--- config.mk ---
export PLATFORM = asap7
export DESIGN_NAME = serial_adder_ctrl
export DESIGN_NICKNAME = d
export VERILOG_FILES = /design/src/rtl/serial_adder_ctrl_pkg.sv /design/src/rtl/full_adder.sv /design/src/rtl/serial_adder_ctrl.sv
export SDC_FILE = /design/constraint.sdc
export NUM_CORES = 1
export LEC_CHECK = 0
export BUFFER_PORTS_ARGS = -buffer_cell BUFx2_ASAP7_75t_R
export CAP_MARGIN = 30
export CORE_ASPECT_RATIO = 1.75
export CORE_MARGIN = 1.2
export CORE_UTILIZATION = 55
export CORNER = BC
export DETAILED_ROUTE_END_ITERATION = 8
export PLACE_DENSITY = 0.78
export SYNTH_ARGS = -nofsm -noshare
export SYNTH_HDL_FRONTEND = slang
export SYNTH_SLANG_ARGS = --single-unit
--- constraint.sdc ---
# times in ps, capacitances in fF
create_clock -name clk -period 530 [get_ports clk]
set_clock_uncertainty 10 [all_clocks]
set_input_delay 26.5 -clock clk [delete_from_list [all_inputs] [get_ports clk]]
set_output_delay 26.5 -clock clk [all_outputs]
set_load 5 [all_outputs]
--- src/rtl/serial_adder_ctrl_pkg.sv ---
// Shared types and constants for the bit-serial add/subtract sequencer.
package serial_adder_ctrl_pkg;

  typedef enum logic [1:0] {
    StIdle = 2'd0,
    StRun  = 2'd1,
    StDone = 2'd2
  } state_e;

  localparam logic ModeAdd = 1'b0;
  localparam logic ModeSub = 1'b1;

endpackage

--- src/rtl/full_adder.sv ---
// One-bit full adder: the shared datapath cell reused by the serial sequencer.
module full_adder (
  input  logic a,
  input  logic b,
  input  logic cin,
  output logic sum,
  output logic cout
);

  assign sum  = a ^ b ^ cin;
  assign cout = (a & b) | (a & cin) | (b & cin);

endmodule

--- src/rtl/serial_adder_ctrl.sv ---
// Bit-serial add/subtract: feeds one full_adder LSB-first, one bit per clock,
// and publishes sum/cout/overflow on the final bit together with a done pulse.
module serial_adder_ctrl
  import serial_adder_ctrl_pkg::*;
#(
  parameter int unsigned WIDTH = 8
) (
  input  logic             clk,
  input  logic             rst,
  input  logic             start,
  input  logic             sub,
  input  logic [WIDTH-1:0] a,
  input  logic [WIDTH-1:0] b,
  output logic             busy,
  output logic             done,
  output logic [WIDTH-1:0] sum,
  output logic             cout,
  output logic             overflow
);

  localparam int unsigned CNT_W = $clog2(WIDTH + 1);

  state_e             state_q, state_d;
  logic [WIDTH-1:0]   a_q, a_d, b_q, b_d, acc_q, acc_d, sum_q, sum_d;
  logic [CNT_W-1:0]   cnt_q, cnt_d;
  logic               carry_q, carry_d, cout_q, cout_d, ovf_q, ovf_d;
  logic               load;
  logic               fa_sum, fa_cout;

  full_adder u_full_adder (
    .a    (a_q[0]),
    .b    (b_q[0]),
    .cin  (carry_q),
    .sum  (fa_sum),
    .cout (fa_cout)
  );

  always_comb begin
    state_d = state_q;
    a_d     = a_q;
    b_d     = b_q;
    acc_d   = acc_q;
    sum_d   = sum_q;
    cnt_d   = cnt_q;
    carry_d = carry_q;
    cout_d  = cout_q;
    ovf_d   = ovf_q;
    load    = 1'b0;

    case (state_q)
      StIdle: begin
        if (start) begin
          load    = 1'b1;
          state_d = StRun;
        end
      end
      StRun: begin
        a_d     = a_q >> 1;
        b_d     = b_q >> 1;
        acc_d   = {fa_sum, acc_q[WIDTH-1:1]};
        carry_d = fa_cout;
        cnt_d   = cnt_q + 1'b1;
        if (cnt_q == CNT_W'(WIDTH - 1)) begin
          state_d = StDone;
          sum_d   = {fa_sum, acc_q[WIDTH-1:1]};
          cout_d  = fa_cout;
          // carry_q still holds the carry into the MSB on the final bit
          ovf_d   = carry_q ^ fa_cout;
        end
      end
      StDone: begin
        if (start) begin
          load    = 1'b1;
          state_d = StRun;
        end else begin
          state_d = StIdle;
        end
      end
      default: state_d = StIdle;
    endcase

    // Subtraction is a + ~b + 1: invert b and seed the carry with the mode bit
    if (load) begin
      a_d     = a;
      b_d     = (sub == ModeSub) ? ~b : b;
      carry_d = sub;
      cnt_d   = '0;
      acc_d   = '0;
    end
  end

  always_ff @(posedge clk or posedge rst) begin
    if (rst) begin
      state_q <= StIdle;
      a_q     <= '0;
      b_q     <= '0;
      acc_q   <= '0;
      sum_q   <= '0;
      cnt_q   <= '0;
      carry_q <= 1'b0;
      cout_q  <= 1'b0;
      ovf_q   <= 1'b0;
    end else begin
      state_q <= state_d;
      a_q     <= a_d;
      b_q     <= b_d;
      acc_q   <= acc_d;
      sum_q   <= sum_d;
      cnt_q   <= cnt_d;
      carry_q <= carry_d;
      cout_q  <= cout_d;
      ovf_q   <= ovf_d;
    end
  end

  assign busy     = (state_q == StRun);
  assign done     = (state_q == StDone);
  assign sum      = sum_q;
  assign cout     = cout_q;
  assign overflow = ovf_q;

endmodule
======== Word-level counts from Yosys, hierarchy flattened ========
Index checks and enable logic that the tools add are counted.
storage, ports and cells
  register bits ........................... 41
  bits in latches ......................... 0
  memory bits (writable) .................. 0
  bits in read-only memories .............. 0
  input port bits ......................... 20
  output and inout port bits .............. 12
  logic and storage cells ................. 46
  memories kept ........................... 0
operators by class
  add/sub/neg operators ................... 1
  multipliers ............................. 0
  div/mod/pow operators ................... 0
  $lt $le $gt $ge ......................... 0
  eq/ne operators ......................... 5
  shift-type cells ........................ 0
  mux-type cells .......................... 17
  bitwise gates (word level) .............. 9
  reduce and logical (&&, ||, !) cells .... 5
operators by type and width
  cell                                                                     number
  8-bit 2-to-1 mux                                                         7
  4-bit 2-to-1 mux                                                         2
  8-bit inverter                                                           1
  2-bit one-hot mux with 3 select lines                                    1
  1-bit 2-to-1 mux                                                         5
  4-bit by 1-bit adder with 4-bit output, second input constant            1
  4-bit by 3-bit == test with 1-bit output, second input constant          1
  2-bit 2-to-1 mux                                                         2
  2-bit AND reduction                                                      2
  1-bit bitwise AND                                                        3
  1-bit XOR                                                                3
  2-bit by 1-bit == test with 1-bit output, second input constant          1
  2-bit == test, second input constant                                     1
  2-bit zero test                                                          1
  2-bit by 1-bit inequality test with 1-bit output, second input constant  1
  2-bit inequality test, second input constant                             1
  1-bit bitwise OR                                                         2
  2-bit nonzero test                                                       1
  2-bit OR reduction                                                       1

======== Depth between registers and ports, before layout ========
Gate-level depths: netlist of run 1.
  depth in word-level cells ............... 5
  gate-level depth with buffers ........... 6
  mapped depth without buffers ............ 5

======== By module ========
Synthesis of run 1 repeated with hierarchy kept, for this count alone.
unflattened totals
  cells, all modules ...................... 201
  area total of the unflattened synthesis .. 31.085 um2
modules (own cells, without submodules)
  module             instances  cells an instance  area each (um2)  seq. area each (um2)
  serial_adder_ctrl  1          198                30.735           15.163
  full_adder         1          3                  0.350            0.000

======== Least setup slack after synthesis of run 1 ========
OpenSTA, ideal clock, no wires.
  path type ............................... reg-to-reg
  from .................................... register cnt_q[1]
  to ...................................... register cout_q (netlist: cout)
  library setup time ...................... 14.7 ps
  arrival time ............................ 150.3 ps
  required time ........................... 505.3 ps
  setup slack ............................. 355.0 ps
  cell stages (with the launch flop) ...... 6
  path buffers ............................ 1
  period minus slack after synthesis ...... 175.0 ps
  path through ............................ DFFASRHQNx1 OR3x1 OR4x1 BUFx6f INVx8 OA21x2
between the ends
  word-level cells in the longest chain between the ends .. 2
ends and longest elaborated chain
  item                                      RTL line                  source
  start: declaration                        serial_adder_ctrl.sv:25   logic [CNT_W-1:0] cnt_q, cnt_d;
  start signal: assignment                  serial_adder_ctrl.sv:109  cnt_q <= cnt_d;
  4-bit by 3-bit == test with 1-bit output  serial_adder_ctrl.sv:63   if (cnt_q == CNT_W'(WIDTH - 1)) begin
  2-bit AND reduction (no source line)      -
  end signal: assignment                    serial_adder_ctrl.sv:111  cout_q <= cout_d;
  end: declaration                          serial_adder_ctrl.sv:26   logic carry_q, carry_d, cout_q, cout_d, ovf_q, ovf_d;
No other way between the ends.
A chain may end at the register's enable or synchronous reset.

======== Final worst setup path of run 1 ========
  from .................................... register state_q[0]
  to ...................................... output port busy
between the ends
  word-level cells in the longest chain between the ends .. 1
ends and longest elaborated chain
  item                                      RTL line                  source
  start: declaration                        serial_adder_ctrl.sv:23   state_e state_q, state_d;
  start signal: assignment                  serial_adder_ctrl.sv:94   state_q <= StIdle;
  start signal: assignment                  serial_adder_ctrl.sv:104  state_q <= state_d;
  2-bit by 1-bit == test with 1-bit output  serial_adder_ctrl.sv:116  assign busy = (state_q == StRun);
  end: declaration                          serial_adder_ctrl.sv:14   output logic busy,
No other way between the ends.

==> results.md, run 1 <==
- Class of the worst hold path: in2async
- Hold_ws: -0.703 ps
- Setup_tns: 0 ps
- Pwr/cell area: 16,300 mW/mm^2
- Post-synth top area share: around 48%
- Highest metal used: M5
- Flop-to-flop setup slack: 268 ps
- Fin. Hold Viols: 1
- GPL Wtd Cong: 0.477
- Failing checks: hold timing
- Min cycle time layout: around 310 ps
- Final design area excluding fillers: 38.2 sq um
- Critical Path AT: about 270 ps
- Post-Syn Area: roughly 32 sq um
- DR vias/cell: approximately 5.8
- Place WS: about 270 ps
- Initial Util: 57.3%
- I/O Pins: 32
- Critical path buffers and inverters: 3
- Post-Route WL: 530 um
- Worst-path maximum fanout: 27
- Dpl cell area: between 30 and 40 sq um
- Grt total ovfl: 0
- Fraction of registers with async set/reset: 100%
- Worst-Margin Slew: 159 ps
- Final nets: approximately 290
- Slowest stage cell, crit path: DFFASRHQNx1
- Number of iterations in the first detailed-routing pass: 3
- Die Area: between 100 and 150 sq um
- Gr usage total: ~6.7%
- RSZ-0062 raised after global routing: false
- Post-synth top area cell: DFFASRHQNx1
- Die height: 12.4 um
- Setup CP Type: reg2out
- DR WL M3: around 280 um
- Ys Warns: 1
- Synthesis-to-layout area growth: 20.8%
- Number of global-route vias before repair: around 1,900
- Avg Inst Size Synth: 0.158 sq um
- Routed Antenna Nets: 0
- Yosys cell types: 31
- Worst path cell trace: INVx2, NAND2x2, INVx1, BUFx2
- Post-cts sizing count: 0
- Register area share after synthesis: approximately 48%
- CTS root buffer: BUFx2
- Hold buffers post-CTS: 10
- Status: finished with violations
- Via count: about 2,000
- TritonCTS clock tree: built
- Synth Instances: 200
- H-Tree Depth: 2
- Number of synthesized register bits: 40
- Row count: 36
- CTS Buf Count: 5
- M4 WL: ~39 um
- Synth Flop Type: DFFASRHQNx1
- VDD IR max: between 7 and 8 mV
- WL M2: 194 um
- Clk buf depth: 2
- Slew HR: between 50% and 60%
- Residual DRC: 0
- DPL Wire Length: a little over 400 um
- Max Clock Freq: about 3.2 GHz
- Final period utilization: roughly three fifths
- Max-cap viol count: 0
- Max-slew violation count: 0
- Number of setup violations in the final report: 0
- Inserted Diodes: 0
- Fraction of layout cells with a size suffix above 1: between 30% and 40%
- Post-route setup slack: 221 ps
- Post-CTS Setup Bufs: 0
- Clk slew on worst S/H paths: 27 ps
- CP required: 494 ps
- Clock latency at the later pin of the worst-skew pair: just under 40 ps
- Family with the most delay on the worst path: buffers and inverters
- Die Width: slightly above 8 um
- Max stage delay on crit path: 92 ps
- Worst setup EP type: primary output
- Total power: between 0.0006 and 0.0007 W
- Drt initial violations: 75
- Leak Pwr: ~16 nW
- Critical path launch point type: register
- CTS sink count: 40
- Wirelength per Cell: 1.53 um
- Port Buffers: 31
- Synth top area cells: DFFASRHQNx1 (48%), AO31x2 (7.4%), INVx1 (4.6%)
- First-pass GRT wire length: 881 um
- Largest net degree at the start of global routing: 29
- Core area: between 50 and 60 sq um
[logic make-up after synthesis]
kind of cell             share of synthesized area (%)
buffers and inverters                             9.28
XOR/XNOR                                          4.57
adder cells (fa/ha/maj)                          0.646
AO/OA/AOI/OAI                                     23.1
AND/OR/NAND/NOR                                   14.3
other                                            0.138
flip-flops                                        48.0
[cells in the mapped netlist (all sizes together) (2+ instances only)]
cell type   n
BUF        15
AND5        8
AO21       13
DFFASRHQN  40
OR4         2
NAND2       3
AO221       6
OR5         2
AO31       10
OAI22       7
AND2       10
AND3        9
XOR2        9
AOI21       8
AO32        2
OA21        4
INV        36
OR3        11
[worst paths after layout]
path | endpoint | cells past startpoint | start
min | b_q[4] | 2 | rst
max in group asynchronous | acc_q[7] | 3 | rst
min reg2reg | acc_q[1] | 1 | acc_q[1]
min in group clk | a_q[0] | 3 | a[0]
max reg2reg | overflow | 4 | state_q[1]
max | busy | 4 | state_q[0]
[stage by stage]
stage,util [%],std cells
after CTS,69.2,346
after global placement,66.2,327
after detailed placement,66.6,328
after global routing,69.2,346
after floorplan,-,239
final,69.2,346
[where the power goes]
| group | internal (W) | switching [W] | total, W |
|---|---|---|---|
| Clock | 0.0000248 | 0.0000370 | 0.0000618 |
| Sequential | 0.000191 | 0.0000525 | 0.000243 |
| Combinational | 0.000151 | 0.000166 | 0.000317 |
[state kept, by name, indices dropped and copies added (netlist names), 2 cells and up]
register	flops
state_q	2
a_q	8
acc_q	7
cnt_q	4
b_q	8
sum	8
[layout make-up]
type	instances	area (sq um)
tie cells	40	1.75
flip-flops and latches	40	15.2
repair buffers	42	3.25
clock inverters	1	0.0875
multi-input cells	108	13.5
clock buffers	7	0.612
inverters	36	1.74
fillers	292	17.0
well taps	72	2.10
[worst reg2reg max path, stage by stage (launching register included)]
cell and delay (ps):
DFFASRHQNx1 111, INVx4 32, OR4x1 68, INVx8 14
OA21x2 17
[routing by layer]
| metal | global-route usage, % | up-vias |
|---|---|---|
| M3 | 14.1 | 105 |
| M7 | 0 | - |
| M6 | 0 | 0 |
| M4 | 2.09 | 22 |
| M5 | 2.26 | 0 |
| M1 | - | 792 |
| M2 | 14.1 | 1090 |
[cells in the final DEF (no fill, tap or decap), drive strengths merged]
cell and instances:
AND2 10, AND3 9, AND5 8, AO21 13, AO221 6, AO31 10
AO32 2, AOI21 8, BUF 49, DFFASRHQN 40, FA 1, INV 37
NAND2 3, NOR3 1, OA21 4, OA31 1, OAI21 1, OAI22 7
OR3 11, OR4 2, OR5 2, TIEHI 40, XOR2 9
(Power assumes the default switching activity.)
==> run 2, diff against run 1 <==
- ABC_AREA: default -> 1
- CORE_UTILIZATION: 55 -> 52
- PLACE_DENSITY: 0.78 -> 0.77
- clock period: 530 -> 270 ps (I/O delays scaled with it)
==> run 2 against run 1 <==
Effect of this change:
- the run now ends clean
- clock power grew 94%
- total power grew 97%
- worst hold slack gained 3.5 ps
- core utilization shrank 1.1 points
- critical path type is now reg2reg
- first-iteration DRC count shrank 64%
==> results.md, run 2 <==
- Final period utilization: 82.3%
- Pwr/cell area: 29,800 mW/mm^2 (was 16,300 mW/mm^2)
- Dpl cell area: 37.6 sq um (was 36.7 sq um)
- CTS root buffer: BUFx2 (unchanged)
- Die Area: 107 sq um (was 101 sq um)
- Post-Route WL: 525 um (was 530 um)
- Number of synthesized register bits: 40 (unchanged)
- Core area: 60.4 sq um (was 55.1 sq um)
- Max Clock Freq: approximately 4.5 GHz
- Critical path launch point type: register (unchanged)
- Synth top area cells: DFFASRHQNx1 (47%), OAI21x1 (9.1%), NAND2x1 (8.7%) (was DFFASRHQNx1 (48%), AO31x2 (7.4%), INVx1 (4.6%))
- CP required: 287 ps (was 494 ps)
- Port Buffers: 31 (unchanged)
- Most common cell on crit path: NAND2x2
- DR vias/cell: 5.13 (was 5.81)
- Post-cts sizing count: 0 (unchanged)
- Worst-path maximum fanout: 21 (was 27)
- Inserted Diodes: 0 (unchanged)
- Grt total ovfl: 0 (unchanged)
- Class of the worst hold path: in2reg (was in2async)
- Slowest stage cell, crit path: DFFASRHQNx1 (unchanged)
- Number of global-route vias before repair: 2,157 (was 1,921)
- Setup_tns: 0 ps (unchanged)
- Post-Syn Area: 32.2 sq um (was 31.6 sq um)
- Initial Util: 53.3% (was 57.3%)
- Post-CTS Setup Bufs: 0 (unchanged)
- Row count: 38 (was 36)
- Final design area excluding fillers: 41.1 sq um (was 38.2 sq um)
- Fraction of layout cells with a size suffix above 1: 33.9% (was 32.8%)
- Final nets: 353 (was 294)
- CTS Buf Count: 5 (unchanged)
- Clock latency at the later pin of the worst-skew pair: 40 ps (about the same)
- First-pass GRT wire length: 930 um (was 881 um)
- Commonest cells after routing, fill and taps aside: BUFx2 (77), INVx1 (41), DFFASRHQNx1 (40), TIEHIx1 (40), NAND2x1 (32) (was BUFx2 (47), DFFASRHQNx1 (40), TIEHIx1 (40), INVx1 (33), AO21x1 (12))
- Setup CP Type: reg2reg (was reg2out)
- Register area share after synthesis: 47.1% (was 48.0%)
- Top cells by count, synth: INVx1 (41), DFFASRHQNx1 (40), NAND2x1 (32), OAI21x1 (25), NOR2x1 (22) (was DFFASRHQNx1 (40), INVx1 (33), AO21x1 (12), BUFx2 (12))
- CTS sink count: 40 (unchanged)
- GPL Wtd Cong: 0.451 (was 0.477)
- H-Tree Depth: 2 (unchanged)
- Synth Flop Type: DFFASRHQNx1 (unchanged)
- Drt initial violations: 27 (was 75)
- Routed Antenna Nets: 0 (unchanged)
- Post-synth top area cell: DFFASRHQNx1 (unchanged)
- Synth Instances: 223 (was 200)
- Critical Path AT: 239 ps (was 273 ps)
- Max-cap viol count: 0 (unchanged)
- Leak Pwr: 18.4 nW (was 16.4 nW)
- TritonCTS clock tree: built (unchanged)
- Commonest non-fill, non-tap cell in the layout: BUFx2 (unchanged)
- Status: finished, final reports clean (was finished with violations)
- Total power: 0.00123 W (was 0.000622 W)
- Cell with the most instances after synthesis: INVx1 (was DFFASRHQNx1)
- Fraction of registers with async set/reset: 100% (unchanged)
- Yosys cell types: 26 (was 31)
- Post-synth top area share: 47.1% (was 48.0%)
- Synthesis-to-layout area growth: 27.8% (was 20.8%)
- Clk slew on worst S/H paths: 25 ps (was 27 ps)
- Die Width: 8.35 um (was 8.13 um)
- Largest net degree at the start of global routing: 23 (was 29)
- Worst path cell trace: INVx3, NAND2x2, NAND2x2, INVx6, AO21x2, BUFx2 (was INVx2, NAND2x2, INVx1, BUFx2)
- Worst-Margin Slew: 122 ps (was 159 ps)
- DPL Wire Length: 390 um (was 411 um)
- Max-slew violation count: 0 (unchanged)
- I/O Pins: 32 (unchanged)
- Min cycle time layout: roughly 220 ps
- Worst setup EP type: register (was primary output)
- RSZ-0062 raised after global routing: false (unchanged)
- Clk buf depth: 2 (unchanged)
- Gr usage total: 6.77% (was 6.69%)
- Fin. Hold Viols: 0 (was 1)
- Slew HR: 61.9% (was 50.3%)
- Wirelength per Cell: 1.28 um (was 1.53 um)
- Number of setup violations in the final report: 0 (unchanged)
- VDD IR max: 14.6 mV (was 7.08 mV)
- Via count: 2,098 (was 2,009)
- Max stage delay on crit path: 58 ps (was 92 ps)
- Number of iterations in the first detailed-routing pass: 2 (was 3)
- Ys Warns: 1 (unchanged)
- Residual DRC: 0 (unchanged)
- Die height: 12.8 um (was 12.4 um)
- Avg Inst Size Synth: 0.144 sq um (was 0.158 sq um)
[run 2: where the power goes]
part / total (W) / switching (W) / internal [W]
Clock: 0.000120 / 0.0000691 / 0.0000510
Combinational: 0.000684 / 0.000408 / 0.000276
Sequential: 0.000422 / 0.0000677 / 0.000354
[run 2: final cells by class]
| cell class | count | area, sq um |
|---|---|---|
| inverters | 44 | 2.04 |
| well taps | 76 | 2.22 |
| flip-flops and latches | 40 | 15.2 |
| multi-input cells | 128 | 13.9 |
| fillers | 330 | 19.2 |
| tie cells | 40 | 1.75 |
| clock buffers | 8 | 0.685 |
| repair buffers | 73 | 5.42 |
[run 2: metal layers]
| layer | vias up | GRT usage (%) | wire (um) |
|---|---|---|---|
| M7 | - | 0 | 0 |
| M6 | 0 | 0 | 0 |
| M5 | 0 | 2.87 | 23 |
| M4 | 20 | 2.16 | 35 |
| M3 | 84 | 15.2 | 290 |
| M2 | 1136 | 12.6 | 176 |
| M1 | 858 | - | - |
[run 2: worst max-delay path, delay by kind of cell (launching register included)]
family | cells | cell delay, ps
flip-flops | 1 | 58
AND/OR/NAND/NOR | 2 | 77
buffers and inverters | 3 | 45
AO/OA/AOI/OAI | 1 | 18
[run 2: logic make-up (layout without fill, tap and decap cells)]
| logic type | Yosys count | count (layout) | synth area share, % |
|---|---|---|---|
| AO/OA/AOI/OAI | 56 | 56 | 19.9 |
| XOR/XNOR | 9 | 9 | 4.48 |
| buffers and inverters | 54 | 125 | 9.73 |
| AND/OR/NAND/NOR | 62 | 62 | 18.1 |
| flip-flops | 40 | 40 | 47.1 |
| adder cells (fa/ha/maj) | 1 | 1 | 0.634 |
| other | 1 | 40 | 0.136 |
[run 2: repair_timing]
action	CTS	global route
hold endpoints to repair	35	1
setup endpoints to repair	0	0
hold buffers	38	1
[run 2: path summary, 6_finish.rpt]
kind                            depth (start not counted)      to       start  slack, ps
worst max-delay path                                    6  a_q[7]  state_q[0]         48
worst min-delay path                                    5  b_q[3]        b[3]          3
worst max register to register                          6  a_q[7]  state_q[0]         48
worst min register to register                          1  b_q[7]      b_q[7]         28
max in group asynchronous                               5  b_q[0]         rst        166
min in group asynchronous                               4  a_q[1]         rst         12
[run 2: per-stage QoR]
step	utilization, %	hold WS, ps	setup WS (ps)	cells
floorplan	-	3.49	99.0	262
global placement	62.3	16.7	61.8	362
detailed placement	62.3	17.2	59.7	362
CTS	68.0	1.47	48.2	408
global route	68.1	0.740	41.0	409
finish	68.1	2.84	47.7	409
==> run 3, diff against run 2 <==
- clock period: 270 -> 180 ps (I/O delays scaled with it)
==> run 3 against run 2 <==
Effect of this change:
- critical path type unchanged
- register-to-register slack got worse by 43 ps
- critical endpoint is now a_q[3]
- setup slack got worse by 43 ps
- via count increased by 6.1%
- flip-flop and latch count unchanged
- count of clock-buffer cells in the layout decreased by 3
==> results.md, run 3 (same netlist as run 2, synthesis figures left out) <==
- Clock latency at the later pin of the worst-skew pair: 40 ps (about the same)
- Max-slew violation count: 0 (unchanged)
- Grt total ovfl: 0 (unchanged)
- Slowest stage cell, crit path: DFFASRHQNx1 (unchanged)
- GPL Wtd Cong: 0.469 (was 0.451)
- Critical Path AT: 194 ps (was 239 ps)
- Max stage delay on crit path: 56 ps (was 58 ps)
- Fill count: 303 (was 330)
- Initial Util: 53.3% (unchanged)
- Clk buf depth: 2 (unchanged)
- Number of iterations in the first detailed-routing pass: 2 (unchanged)
- Die Area: 107 sq um (unchanged)
- Final nets: 368 (was 353)
- Net Switching: 0.000849 W (was 0.000545 W)
- Cell depth of the worst setup path: 7 (was 6)
- Gr usage total: 6.80% (was 6.77%)
- DR vias/cell: 5.25 (was 5.13)
- Most common cell on crit path: BUFx3 (was NAND2x2)
- Total power: 0.00190 W (was 0.00123 W)
- Via count: 2,225 (was 2,098)
- Setup CP Type: reg2reg (unchanged)
- Min cycle time layout: 175 ps (was 222 ps)
- Number of global-route vias before repair: 2,223 (was 2,157)
- Critical path launch point type: register (unchanged)
- Pwr/cell area: 44,600 mW/mm^2 (was 29,800 mW/mm^2)
- Synthesis-to-layout area growth: 32.0% (was 27.8%)
- Residual DRC: 0 (unchanged)
- Post-Route WL: 552 um (was 525 um)
- Core area: 60.4 sq um (unchanged)
- Family with the most delay on the worst path: buffers and inverters (was simple AND/OR/NAND/NOR gates)
- Critical path buffers and inverters: 4 (was 3)
- VDD IR max: 22.1 mV (was 14.6 mV)
- RSZ-0062 raised after global routing: false (unchanged)
- Class of the worst hold path: in2reg (unchanged)
- Commonest cells after routing, fill and taps aside: BUFx2 (80), INVx1 (41), DFFASRHQNx1 (40), TIEHIx1 (40), NAND2x1 (32) (was BUFx2 (77), INVx1 (41), DFFASRHQNx1 (40), TIEHIx1 (40), NAND2x1 (32))
- Die height: 12.8 um (unchanged)
- Worst path cell trace: BUFx3, NOR2x2, BUFx6f, BUFx3, AOI22x1, BUFx2, OAI21x1 (was INVx3, NAND2x2, NAND2x2, INVx6, AO21x2, BUFx2)
- Drt initial violations: 51 (was 27)
- Port Buffers: 31 (unchanged)
- Commonest non-fill, non-tap cell in the layout: BUFx2 (unchanged)
- DPL Wire Length: 374 um (was 390 um)
- Final period utilization: 97.4% (was 82.3%)
- Dpl cells: 368 (was 362)
- Status: finished, final reports clean (unchanged)
- I/O Pins: 32 (unchanged)
- Worst setup EP type: register (unchanged)
- Area of the multi-input gates: 13.9 sq um (about the same)
- CP required: 199 ps (was 287 ps)
- H-Tree Depth: 2 (unchanged)
- Leak Pwr: 19.7 nW (was 18.4 nW)
- Gate power share: 58.1% (was 55.8%)
- Largest net degree at the start of global routing: 41 (was 23)
- R2R depth: 7 (was 6)
- Register Area: 15.2 sq um (unchanged)
- Setup_tns: 0 ps (unchanged)
- Sequential power share: 33.2% (was 34.4%)
- Routed Antenna Nets: 0 (unchanged)
- Int Power: 0.00105 W (was 0.000681 W)
- Switching share of power: 44.7% (was 44.4%)
- Clock power frac: 8.7% (was 9.8%)
- Worst-path maximum fanout: 6 (was 21)
- Max Clock Freq: 5.71 GHz (was 4.50 GHz)
- Hold Crit Depth: 6 (was 5)
- Fraction of layout cells with a size suffix above 1: 37.1% (was 33.9%)
- Slew HR: 71.9% (was 61.9%)
- Layout Cells excl Fill: 424 (was 409)
- Max-cap viol count: 0 (unchanged)
- Clk slew on worst S/H paths: 28 ps (was 25 ps)
- Wirelength per Cell: 1.30 um (was 1.28 um)
- Fin. Hold Viols: 0 (unchanged)
- Worst-Margin Slew: 90.0 ps (was 122 ps)
- TritonCTS clock tree: built (unchanged)
- First-pass GRT wire length: 934 um (was 930 um)
- Die Width: 8.35 um (unchanged)
- CTS Buf Count: 5 (unchanged)
- CTS sink count: 40 (unchanged)
- Number of setup violations in the final report: 0 (unchanged)
- Inserted Diodes: 0 (unchanged)
- CTS root buffer: BUFx2 (unchanged)
- Row count: 38 (unchanged)
## run 3: changes by cell type in the layout (fill, tap and decap cells not counted), sizes merged
cell / previous run / this run
INV: 44 / 47
BUF: 81 / 93
## run 3: cell type report
class / count / share of cell area, %
clock inverters: 3 / 0.514
flip-flops and latches: 40 / 35.7
repair buffers: 88 / 16.1
clock buffers: 5 / 0.857
inverters: 44 / 4.80
well taps: 76 / 5.21
tie cells: 40 / 4.12
multi-input cells: 128 / 32.8
## run 3: worst min-delay path, cell delays in order
cell and delay, ps:
BUFx2 10, BUFx2 12, BUFx2 12, AOI22x1 6, BUFx2 12, OAI21x1 5
## run 3: final timing paths
kind | from | to | slack [ps]
setup / recovery | state_q[0] | a_q[3] | 5
hold / removal | a[1] | a_q[1] | 2
setup reg to reg | state_q[0] | a_q[3] | 5
hold reg to reg | b_q[7] | b_q[7] | 27
max in group asynchronous | rst | cnt_q[0] | 128
min in group asynchronous | rst | sum[0] | 7
## run 3: repair_timing
action	CTS	global route
resized for setup	3	2
hold buffers	45	0
hold endpoints to repair	57	0
pin swaps	1	0
setup buffers	2	1
endpoints found under the setup margin	1	12
gates cloned	0	0
## run 3: power by group through the flow
| stage | Clock (W) | Combinational [W] | Sequential, W |
|---|---|---|---|
| after CTS | 0.000166 | 0.00109 | 0.000634 |
| after global routing | 0.000177 | 0.00115 | 0.000641 |
| final | 0.000164 | 0.00110 | 0.000631 |
| after global placement | 0 | 0.00101 | 0.000640 |
| after floorplan | 0 | 0.000914 | 0.000630 |
| after detailed placement | 0 | 0.00102 | 0.000643 |
## run 3: per-layer routing
layer  track usage [%]  up-vias  wire, um
M3                15.7       87       310
M6                   0        0         0
M5                2.60        0        21
M4                2.08       20        40
M2                12.4     1230       180
M7                   0        -         0
M1                   -      888         -
## run 3: per-stage QoR
stage	area [sq um]	utilization (%)	hold WS, ps	setup slack, ps
4_1_cts	42.4	70.2	0.995	2.09
2_1_floorplan	33.9	-	-1.01	9.04
5_1_grt	42.5	70.4	0.657	0.503
6_report	42.5	70.4	2.16	4.73
3_3_place_gp	38.2	63.3	12.0	11.4
3_5_place_dp	38.2	63.3	12.2	9.23
